--- src/rtl/adder_pkg.sv ---
// Shared types and constants for the serial word adder and its 2-bit slice.
package adder_pkg;

   typedef enum logic [1:0] {
      ST_IDLE = 2'd0,
      ST_RUN  = 2'd1,
      ST_HOLD = 2'd2
   } state_t;

   localparam int unsigned SLICE_BITS = 2;

   // Slice-counter width for a given operand width, never narrower than 1 bit.
   function automatic int unsigned cnt_width(input int unsigned width);
      int unsigned w;
      w = $clog2(width / SLICE_BITS);
      return (w < 1) ? 1 : w;
   endfunction

endpackage

--- src/rtl/two_bit_adder.sv ---
// Combinational 2-bit adder slice with carry in/out.
module two_bit_adder (
   input  logic [1:0] A,
   input  logic [1:0] B,
   input  logic       CarryIN,
   output logic [1:0] Sum,
   output logic       CarryOUT
);

   assign {CarryOUT, Sum} = {1'b0, A} + {1'b0, B} + {2'b00, CarryIN};

endmodule

--- src/rtl/serial_word_adder.sv ---
// Adds two WIDTH-bit operands 2 bits per clock through one two_bit_adder slice.
// Optional macro SERIAL_ADDER_OVERFLOW_EN adds a registered two's-complement Overflow output.
module serial_word_adder
   import adder_pkg::*;
#(
   parameter int unsigned WIDTH = 8
) (
   input  logic             Clock,
   input  logic             Reset,
   input  logic             InValid,
   output logic             InReady,
   input  logic [WIDTH-1:0] A,
   input  logic [WIDTH-1:0] B,
   input  logic             CarryIN,
   output logic             OutValid,
   input  logic             OutReady,
   output logic [WIDTH-1:0] Sum,
   output logic             CarryOUT
`ifdef SERIAL_ADDER_OVERFLOW_EN
   ,
   output logic             Overflow
`endif
);

   localparam int unsigned CNT_W = cnt_width(WIDTH);
   localparam int unsigned LAST  = WIDTH / SLICE_BITS - 1;

   generate
      if ((WIDTH < 2) || ((WIDTH % 2) != 0)) begin : g_bad_width
         $error("serial_word_adder: WIDTH must be even and at least 2");
      end
   endgenerate

   state_t            r_state;
   logic              r_in_ready;
   logic              r_out_valid;
   logic [WIDTH-1:0]  r_a;
   logic [WIDTH-1:0]  r_b;
   logic              r_carry;
   logic [CNT_W-1:0]  r_cnt;
   logic [WIDTH-1:0]  r_sum;
   logic              r_cout;

   logic [1:0]        w_slice_sum;
   logic              w_slice_cout;
   logic [WIDTH-1:0]  w_sum_next;
   logic              w_last;

   two_bit_adder u_slice (
      .A        (r_a[1:0]),
      .B        (r_b[1:0]),
      .CarryIN  (r_carry),
      .Sum      (w_slice_sum),
      .CarryOUT (w_slice_cout)
   );

   // New slice result enters from the top so the LSB slice ends at bit 0.
   generate
      if (WIDTH == 2) begin : g_sum_w2
         assign w_sum_next = w_slice_sum;
      end else begin : g_sum_wn
         assign w_sum_next = {w_slice_sum, r_sum[WIDTH-1:2]};
      end
   endgenerate

   assign w_last = (r_cnt == CNT_W'(LAST));

`ifdef SERIAL_ADDER_OVERFLOW_EN
   logic r_a_msb;
   logic r_b_msb;
   logic r_ovf;
   assign Overflow = r_ovf;
`endif

   always_ff @(posedge Clock or posedge Reset) begin
      if (Reset) begin
         r_state     <= ST_IDLE;
         r_in_ready  <= 1'b1;
         r_out_valid <= 1'b0;
         r_a         <= '0;
         r_b         <= '0;
         r_carry     <= 1'b0;
         r_cnt       <= '0;
         r_sum       <= '0;
         r_cout      <= 1'b0;
`ifdef SERIAL_ADDER_OVERFLOW_EN
         r_a_msb     <= 1'b0;
         r_b_msb     <= 1'b0;
         r_ovf       <= 1'b0;
`endif
      end else begin
         case (r_state)
            ST_IDLE: begin
               if (InValid && r_in_ready) begin
                  r_a        <= A;
                  r_b        <= B;
                  r_carry    <= CarryIN;
                  r_cnt      <= '0;
                  r_in_ready <= 1'b0;
                  r_state    <= ST_RUN;
`ifdef SERIAL_ADDER_OVERFLOW_EN
                  r_a_msb    <= A[WIDTH-1];
                  r_b_msb    <= B[WIDTH-1];
`endif
               end
            end
            ST_RUN: begin
               r_sum   <= w_sum_next;
               r_carry <= w_slice_cout;
               r_a     <= r_a >> SLICE_BITS;
               r_b     <= r_b >> SLICE_BITS;
               r_cnt   <= r_cnt + CNT_W'(1);
               if (w_last) begin
                  r_cout      <= w_slice_cout;
                  r_out_valid <= 1'b1;
                  r_state     <= ST_HOLD;
`ifdef SERIAL_ADDER_OVERFLOW_EN
                  r_ovf       <= (r_a_msb == r_b_msb) && (w_slice_sum[1] != r_a_msb);
`endif
               end
            end
            ST_HOLD: begin
               if (r_out_valid && OutReady) begin
                  r_out_valid <= 1'b0;
                  r_in_ready  <= 1'b1;
                  r_state     <= ST_IDLE;
               end
            end
            default: begin
               r_state <= ST_IDLE;
            end
         endcase
      end
   end

   assign InReady  = r_in_ready;
   assign OutValid = r_out_valid;
   assign Sum      = r_sum;
   assign CarryOUT = r_cout;

endmodule

--- config.mk ---
export PLATFORM = ihp-sg13g2
export DESIGN_NAME = serial_word_adder
export DESIGN_NICKNAME = d
export VERILOG_FILES = /design/src/rtl/adder_pkg.sv /design/src/rtl/two_bit_adder.sv /design/src/rtl/serial_word_adder.sv
export SDC_FILE = /design/constraint.sdc
export NUM_CORES = 1
export LEC_CHECK = 0
export BUFFER_PORTS_ARGS = -buffer_cell sg13g2_buf_1
export CORE_MARGIN = 30
export CORE_UTILIZATION = 50
export DETAILED_ROUTE_END_ITERATION = 10
export PLACE_DENSITY = 0.79
export SLEW_MARGIN = 20
export SYNTH_ARGS = -nofsm -noshare
export SYNTH_HDL_FRONTEND = slang
export SYNTH_HIERARCHICAL = 1
export SYNTH_SLANG_ARGS = --single-unit
--- constraint.sdc ---
create_clock -name Clock -period 2.7 [get_ports Clock]
set_input_delay 0.405 -clock Clock [delete_from_list [all_inputs] [get_ports Clock]]
set_output_delay 0.405 -clock Clock [all_outputs]
set_load 0.005 [all_outputs]
==> results of run 1 <==
metal layers:
layer   vias up  share of wire (%)  wire length (µm)
Metal4        0                1.3                69
Metal1      642                  -                 -
Metal3       16                 44              2240
Metal5        -                  0                 0
Metal2      519                 55              2840
cell usage after synthesis, types with 2 or more instances:
library cell | number | share of area (%)
o21ai_1 | 12 | 3.8
buf_8 | 3 | 2.5
xnor2_1 | 3 | 1.5
a21o_1 | 2 | 0.89
dfrbpq_1 | 32 | 55
a21oi_2 | 11 | 5.6
buf_2 | 2 | 0.63
inv_1 | 7 | 1.3
nand2_1 | 7 | 1.8
nand3_1 | 2 | 0.63
a21oi_1 | 20 | 6.3
and2_1 | 12 | 3.8
a22oi_1 | 3 | 1.1
nor2_1 | 20 | 5.1
mux2_1 | 9 | 5.7
stage by stage:
step           hold slack (ns)  power (mW)  cell area [µm²]  util, %
2_1_floorplan            0.278        1.35             2870        -
3_3_place_gp             0.293        1.41             3030     56.0
3_5_place_dp             0.303        1.44             3030     56.0
4_1_cts                  0.309        1.67             3160     58.4
5_1_grt                  0.327        1.74             3160     58.4
6_report                 0.310        1.65             3160     58.4
sequential cells by signal, summed over array words and instances, names as in the netlist:
name,count
r_a,8
r_state,2
InReady,1
r_b,8
Sum,8
CarryOUT,1
r_cnt,2
OutValid,1
r_carry,1
worst min-delay path, cell delays in order (launching register included):
cell	delay (ns)
dfrbpq_1	0.18
nor2_1	0.06
a21oi_1	0.03
power by group:
| group | switching, mW | internal, mW | total [mW] |
|---|---|---|---|
| clock network | 0.107 | 0.122 | 0.228 |
| registers | 0.0915 | 0.922 | 1.01 |
| logic | 0.215 | 0.197 | 0.413 |
final cells by class:
| cell class | count | area, µm² |
|---|---|---|
| Multi-Input combinational cell | 107 | 1110 |
| Clock buffer | 9 | 131 |
| Inverter | 7 | 38.1 |
| Timing Repair Buffer | 44 | 319 |
| Fill cell | 288 | 2250 |
| Sequential cell | 32 | 1570 |
cell families (layout without fill, tap and decap cells):
logic type	Yosys count	after routing	share of synthesized area (%)
and+or+nand+nor	46	46	13.2
xor gates and xnor gates	4	4	2.02
muxes	9	9	5.69
buffers and inverters	15	60	6.77
DFF	32	32	54.7
AOI/OAI and AO/OA	48	48	17.7
path summary, 6_finish.rpt:
kind / from / cells past startpoint / end / slack, ns
setup / recovery: r_state[0] / 8 / r_a[0] / 1.24
setup reg to reg: r_state[0] / 8 / r_a[0] / 1.24
max in group asynchronous: Reset / 4 / r_b[3] / 1.64
hold reg to reg: r_a[5] / 2 / r_a[5] / 0.31
hold / removal: r_a[5] / 2 / r_a[5] / 0.31
min in group asynchronous: Reset / 2 / r_a[3] / 0.54
cells in the final DEF, fill, tap and decap left out, drive strengths merged, types with 7 or more instances in the layout:
cell type	instances
inv	7
nor2	20
buf	53
a21oi	31
mux2	9
o21ai	12
dfrbpq	32
nand2	7
and2	12
==> flow_summary.json, run 1 <==
{
  "status": "completed",
  "tightest_slew_ns": 0.237,
  "setup_viol": 0,
  "diodes": 0,
  "grt_first_pass_wirelength_mm": 7.96,
  "core_area_um2": 5410,
  "setup.worst_path.class": "flop to flop",
  "drv_cap": 0,
  "tapCellCount": 0,
  "fin_crit_ns": 1.46,
  "min_path_type": "flop to flop",
  "area_delta_synth_final_pct": 10.2,
  "min_period_over_period_pct": 54.1,
  "io_buffers": 31,
  "drive_gt1_share_pct": 11.1,
  "cp_top_family": "buffers and inverters",
  "ys_warn_count": 4,
  "clockBufferDepth": 2,
  "nets": 222,
  "dieArea_um2": 18400,
  "cts.sinks": 32,
  "power.density_nw_per_um2": 523,
  "synth-main-ff-cell": "dfrbpq_1",
  "grt_use_total_pct": 4.12,
  "cts_setup_buffers": 0,
  "gr-usage-metal3_pct": 6.32,
  "grt_max_degree": 9,
  "dp_hpwl_mm": 4.07,
  "ant_nets": 0,
  "routed_wl_mm": 5.15,
  "finalHoldViolations": 0,
  "cts_buffers": 9,
  "h-tree-depth": 3,
  "initial_core_util_pct": 53.0,
  "insertion_delay_ns": 0.22,
  "gr-usage-metal4_pct": 0,
  "clk_pin_slew_ns": 0.04,
  "die_w_um": 136,
  "vias": 1177,
  "path_cells": "buf_1, inv_1, a21oi_2, buf_1, buf_1, buf_1, nor2_1, a21oi_2",
  "post-place-ws_ns": 1.20,
  "drv_fanout": 0,
  "ys_types": 24,
  "drtPass1Iterations": 4,
  "required_ns": 2.80,
  "holdBufCountCts": 0,
  "viasPerCell": 5.91,
  "setup_tns_ns": 0,
  "antenna_found_initial": 0,
  "rows": 19,
  "cpMaxStageDelayCell": "dfrbpq_1",
  "synth_area_um2": 2870,
  "instances_no_fill": 199,
  "fmax_ghz": 0.685,
  "finalMaxSlewViolations": 0,
  "grt_use_metal2_pct": 10.7,
  "synth_nets": 175,
  "critPathMostFrequentCell": "buf_1",
  "postSynthAreaPerCell_um2": 18.6,
  "critPathLaunchType": "flop",
  "die_y_um": 136,
  "slew_headroom_pct": 90.6,
  "io_pins": 32,
  "rsz0062_at_grt": "false",
  "dp.cells": 190,
  "layout_setup_ws_ns": 1.24,
  "cpPeakStageDelay_ns": 0.24,
  "root_buffer": "buf_4",
  "synth_seq_cells": 32,
  "grt_remaining_overflow": 0,
  "post_cts_resized": 0,
  "endpoint_kind": "flop",
  "drtIter0Drc": 58,
  "grt_pass1_vias": 1240,
  "busiest_layer": "Metal2",
  "syn_inst": 154,
  "clock_skew_ns": 0.00259,
  "peakVddDrop_uv": 4050,
  "globalplace.congestion": 0.521,
  "crit_path_max_fanout": 8,
  "path_buf_inv": 5,
  "drc": 0,
  "p_leak_nw": 158,
  "arrival_ns": 1.56,
  "cts_tree": "built",
  "yosysSeqAreaShare_pct": 54.7,
  "wl_per_cell_um": 25.9
}
Power figures use the tool's default switching activity.
==> inputs of run 2 (changes only) <==
==> constraint.sdc (replaced) <==
create_clock -name Clock -period 1.4 [get_ports Clock]
set_input_delay 0.21 -clock Clock [delete_from_list [all_inputs] [get_ports Clock]]
set_output_delay 0.21 -clock Clock [all_outputs]
set_load 0.005 [all_outputs]
==> run 2 against run 1 <==
  * Non-clock buffer count is 2 higher
  * Count of clock-buffer cells in the layout did not move
  * Sequential cell count is the same
  * Cell area is 0.46% higher
  * Maximum frequency grew 28%
  * Global-route usage decreased by 0.078 points
  * Setup slack worse by 0.98 ns
  * Sequential share of layout area down 0.23 points
  * Utilization grew 0.27 points
  * Largest cell class unchanged
  * Highest routed layer unchanged
==> flow_summary.json, run 2 (synthesized netlist as in run 1, its figures left out) <==
{
  "final_common_cell": "buf_1",
  "setup_viol": 0,
  "insertion_delay_ns": 0.21,
  "arrival_ns": 1.23,
  "required_ns": 1.49,
  "antenna_found_initial": 0,
  "grt_first_pass_wirelength_mm": 7.93,
  "ant_nets": 0,
  "post-place-ws_ns": 0.271,
  "grt_use_total_pct": 4.05,
  "drv_cap": 0,
  "cts.sinks": 32,
  "io_pins": 32,
  "dieArea_um2": 18400,
  "die_y_um": 136,
  "h-tree-depth": 3,
  "setup_tns_ns": 0,
  "root_buffer": "buf_4",
  "critPathLaunchType": "flop",
  "tapCellCount": 0,
  "wl_per_cell_um": 25.6,
  "viasPerCell": 5.87,
  "routed_wl_mm": 5.15,
  "crit_path_max_fanout": 8,
  "drtIter0Drc": 48,
  "dr_wl_metal4_um": 70,
  "peakVddDrop_uv": 4720,
  "io_buffers": 31,
  "final_cell_mix": "46 x buf_1, 32 x dfrbpq_1, 20 x a21oi_1, 20 x nor2_1",
  "rows": 19,
  "slew_headroom_pct": 90.1,
  "drive_gt1_share_pct": 10.9,
  "globalplace.congestion": 0.523,
  "worstSetupStartpoint": "r_state[0]",
  "nets": 224,
  "cts_tree": "built",
  "clockBufferDepth": 2,
  "endpoint_kind": "flop",
  "cts_buffers": 9,
  "clk_pin_slew_ns": 0.04,
  "finalHoldViolations": 0,
  "grt_pass1_vias": 1236,
  "drv_fanout": 0,
  "vias": 1180,
  "drtPass1Iterations": 4,
  "holdBufCountCts": 0,
  "fmax_ghz": 0.876,
  "post_cts_resized": 0,
  "die_w_um": 136,
  "grt_max_degree": 9,
  "clock_skew_ns": 0.00396,
  "status": "completed",
  "rsz0062_at_grt": "false",
  "diodes": 0,
  "wl_metal3_mm": 2.25,
  "metal2_length_mm": 2.83,
  "finalMaxSlewViolations": 0,
  "nFillCells": 291,
  "timing.hold.worst.start": "A[6]",
  "cts_setup_buffers": 0,
  "tightest_slew_ns": 0.247,
  "dp_hpwl_mm": 4.07,
  "drc": 0,
  "p_leak_nw": 156,
  "timing.rr.start": "r_state[0]",
  "min_period_over_period_pct": 81.6,
  "grt_remaining_overflow": 0,
  "fin_crit_ns": 1.14,
  "core_area_um2": 5410,
  "power.density_nw_per_um2": 1000,
  "min_path_type": "input port to flop",
  "initial_core_util_pct": 53.0,
  "setup.worst_path.class": "flop to flop",
  "area_delta_synth_final_pct": 10.8,
  "layout_setup_ws_ns": 0.258
}
## run 2: cell count changes in the layout (fill, tap and decap cells not counted)
cell   before  now
buf_1      44   46
## run 2: path summary, 6_finish.rpt
path / endpoint / slack, ns / cells past startpoint
max: r_b[3] / 0.26 / 6
min: r_a[6] / 0.18 / 3
max reg2reg: r_b[3] / 0.26 / 6
min reg2reg: r_a[5] / 0.31 / 2
max in group asynchronous: r_b[5] / 0.79 / 3
min in group asynchronous: r_cnt[1] / 0.31 / 2
## run 2: metal layers
layer / part of all wire, % / GRT usage (%)
Metal2: 55 / 9.92
Metal3: 44 / 6.62
Metal4: 1.4 / 0
Metal5: 0 / 0
## run 2: through the flow
stage          area [µm²]  hold WS (ns)  std cells  util [%]  total power [mW]
5_1_grt              3180         0.178        201      58.7              3.36
2_1_floorplan        2870         0.278        154         -              2.60
4_1_cts              3180         0.171        201      58.7              3.23
3_5_place_dp         3050         0.301        192      56.3              2.78
3_3_place_gp         3050         0.290        192      56.3              2.72
6_report             3180         0.176        201      58.7              3.19
## run 2: area by class of cell
type	count	area [µm²]	share of cell area, %
inverters	7	38.1	1.20
repair buffers	46	334	10.5
clock buffers	9	131	4.11
multi-input cells	107	1110	34.8
flip-flops and latches	32	1570	49.3
## run 2: where the power goes
part	internal (mW)	total, mW	switching, mW
combinational	0.384	0.798	0.414
clock	0.234	0.438	0.203
sequential	1.78	1.95	0.175
## run 2: critical path, stage by stage (launching register included)
cell and delay [ns]:
dfrbpq_1 0.24, buf_1 0.17, inv_1 0.10, a21oi_2 0.14, buf_1 0.22, nor2_1 0.08, a21oi_2 0.06
==> inputs of run 3 (changes only) <==
==> constraint.sdc (replaced) <==
create_clock -name Clock -period 1.15 [get_ports Clock]
set_input_delay 0.1725 -clock Clock [delete_from_list [all_inputs] [get_ports Clock]]
set_output_delay 0.1725 -clock Clock [all_outputs]
set_load 0.005 [all_outputs]
==> run 3 against run 2 <==
  * Sequential power is 22% higher
  * Final cell count is 0.50% higher
  * First-iteration DRC count is 140% higher
  * Global-route usage hardly changed
  * Combinational power is 23% higher
  * Register-to-register slack worse by 0.16 ns
  * Clock skew is 0.00065 ns higher
  * Critical path depth is 1 lower
  * Utilization is 0.20 points higher
  * Sequential share of layout area is 0.17 points lower
  * Critical endpoint is now r_a[4]
  * Largest cell class unchanged
  * Highest routed layer unchanged
==> flow_summary.json, run 3 (synthesized netlist as in run 1, its figures left out) <==
{
  "status": "completed",
  "tapCellCount": 0,
  "clockBufferDepth": 2,
  "grt_first_pass_wirelength_mm": 7.98,
  "die_w_um": 136,
  "power.density_nw_per_um2": 1220,
  "io_buffers": 31,
  "final_cell_mix": "45 x buf_1, 32 x dfrbpq_1, 20 x a21oi_1, 20 x nor2_1",
  "core_area_um2": 5410,
  "crit_path_max_fanout": 8,
  "hold_depth": 3,
  "min_path_type": "input port to flop",
  "path_cells": "nand2b_2, a21oi_2, buf_1, nor2_1, a21oi_1",
  "drtPass1Iterations": 4,
  "grt_remaining_overflow": 0,
  "initial_core_util_pct": 53.0,
  "setup_tns_ns": 0,
  "clk_pin_slew_ns": 0.04,
  "dr_wl_metal4_um": 127,
  "antenna_found_initial": 0,
  "drc": 0,
  "routed_wl_mm": 5.04,
  "wl_metal3_mm": 2.16,
  "whs_ns": 0.127,
  "fmax_ghz": 0.954,
  "finalMaxSlewViolations": 0,
  "finalHoldViolations": 0,
  "globalplace.congestion": 0.524,
  "h-tree-depth": 3,
  "cp_top_family": "compound AO/OA/AOI/OAI gates",
  "setup_viol": 0,
  "grt_max_degree": 9,
  "die_y_um": 136,
  "endpoint_kind": "flop",
  "area_delta_synth_final_pct": 11.1,
  "critPathLaunchType": "flop",
  "clock_skew_ns": 0.00461,
  "slew_headroom_pct": 90.2,
  "p_leak_nw": 155,
  "instances_no_fill": 202,
  "dp.cells": 193,
  "arrival_ns": 1.14,
  "insertion_delay_ns": 0.22,
  "required_ns": 1.24,
  "post-place-ws_ns": 0.119,
  "cpMaxStageDelayCell": "buf_1",
  "drtIter0Drc": 115,
  "tightest_slew_ns": 0.245,
  "fin_area_um2": 3190,
  "holdBufCountCts": 0,
  "path_depth": 5,
  "drive_gt1_share_pct": 11.9,
  "cts_tree": "built",
  "wl_per_cell_um": 25.0,
  "cts_setup_buffers": 0,
  "drv_cap": 0,
  "post_cts_resized": 0,
  "rows": 19,
  "ant_nets": 0,
  "vias": 1185,
  "dieArea_um2": 18400,
  "io_pins": 32,
  "nets": 225,
  "setup.worst_path.class": "flop to flop",
  "rsz0062_at_grt": "false",
  "fin_crit_ns": 1.05,
  "cpPeakStageDelay_ns": 0.22,
  "grt_use_total_pct": 4.01,
  "grt_pass1_vias": 1265,
  "drv_fanout": 0,
  "root_buffer": "buf_4",
  "diodes": 0,
  "place_area_um2": 3060,
  "peakVddDrop_uv": 5330,
  "layout_setup_ws_ns": 0.101,
  "cts.sinks": 32,
  "dp_hpwl_mm": 4.13,
  "viasPerCell": 5.87,
  "metal2_length_mm": 2.75,
  "rr_worst_depth": 5,
  "cts_buffers": 9,
  "min_period_over_period_pct": 91.2,
  "final_common_cell": "buf_1",
  "path_buf_inv": 1
}
-- run 3: changes by cell type in the layout (fill, tap and decap cells not counted) --
cell and delta:
buf_2 +2, buf_1 -1
-- run 3: cell type report --
cell class                 instances  area (µm²)
sequential                        32        1570
clock buffer                       9         131
timing repair buffer              47         345
fill                             287        2220
inverter                           7        38.1
multi-input combinational        107        1110
-- run 3: metrics by stage --
| stage | util (%) | power (mW) |
|---|---|---|
| final | 58.9 | 3.88 |
| after global routing | 58.9 | 4.09 |
| after CTS | 58.9 | 3.92 |
| after detailed placement | 56.5 | 3.39 |
| after global placement | 56.5 | 3.32 |
| after floorplan | - | 3.16 |
-- run 3: report_power, final --
group	total, mW	switching, mW	internal [mW]
combinational	0.984	0.510	0.474
sequential	2.37	0.210	2.16
clock	0.526	0.240	0.285
-- run 3: metal layers --
| layer | vias up | share of wire, % | track usage [%] |
|---|---|---|---|
| Metal1 | 641 | - | - |
| Metal2 | 513 | 55 | 10.5 |
| Metal3 | 31 | 43 | 6.01 |
| Metal4 | 0 | 2.5 | 0 |
| Metal5 | - | 0 | 0 |
-- run 3: final timing paths --
check | from | to | slack, ns
setup / recovery | InReady | r_a[4] | 0.10
min in group asynchronous | Reset | OutValid | 0.28
setup reg to reg | InReady | r_a[4] | 0.10
hold reg to reg | r_a[6] | r_a[6] | 0.31
hold / removal | A[6] | r_a[6] | 0.13
max in group asynchronous | Reset | r_cnt[0] | 0.55
-- run 3: worst min-delay path: stages --
cell and delay (ns):
buf_1 0.05, nand3_1 0.04, o21ai_1 0.04
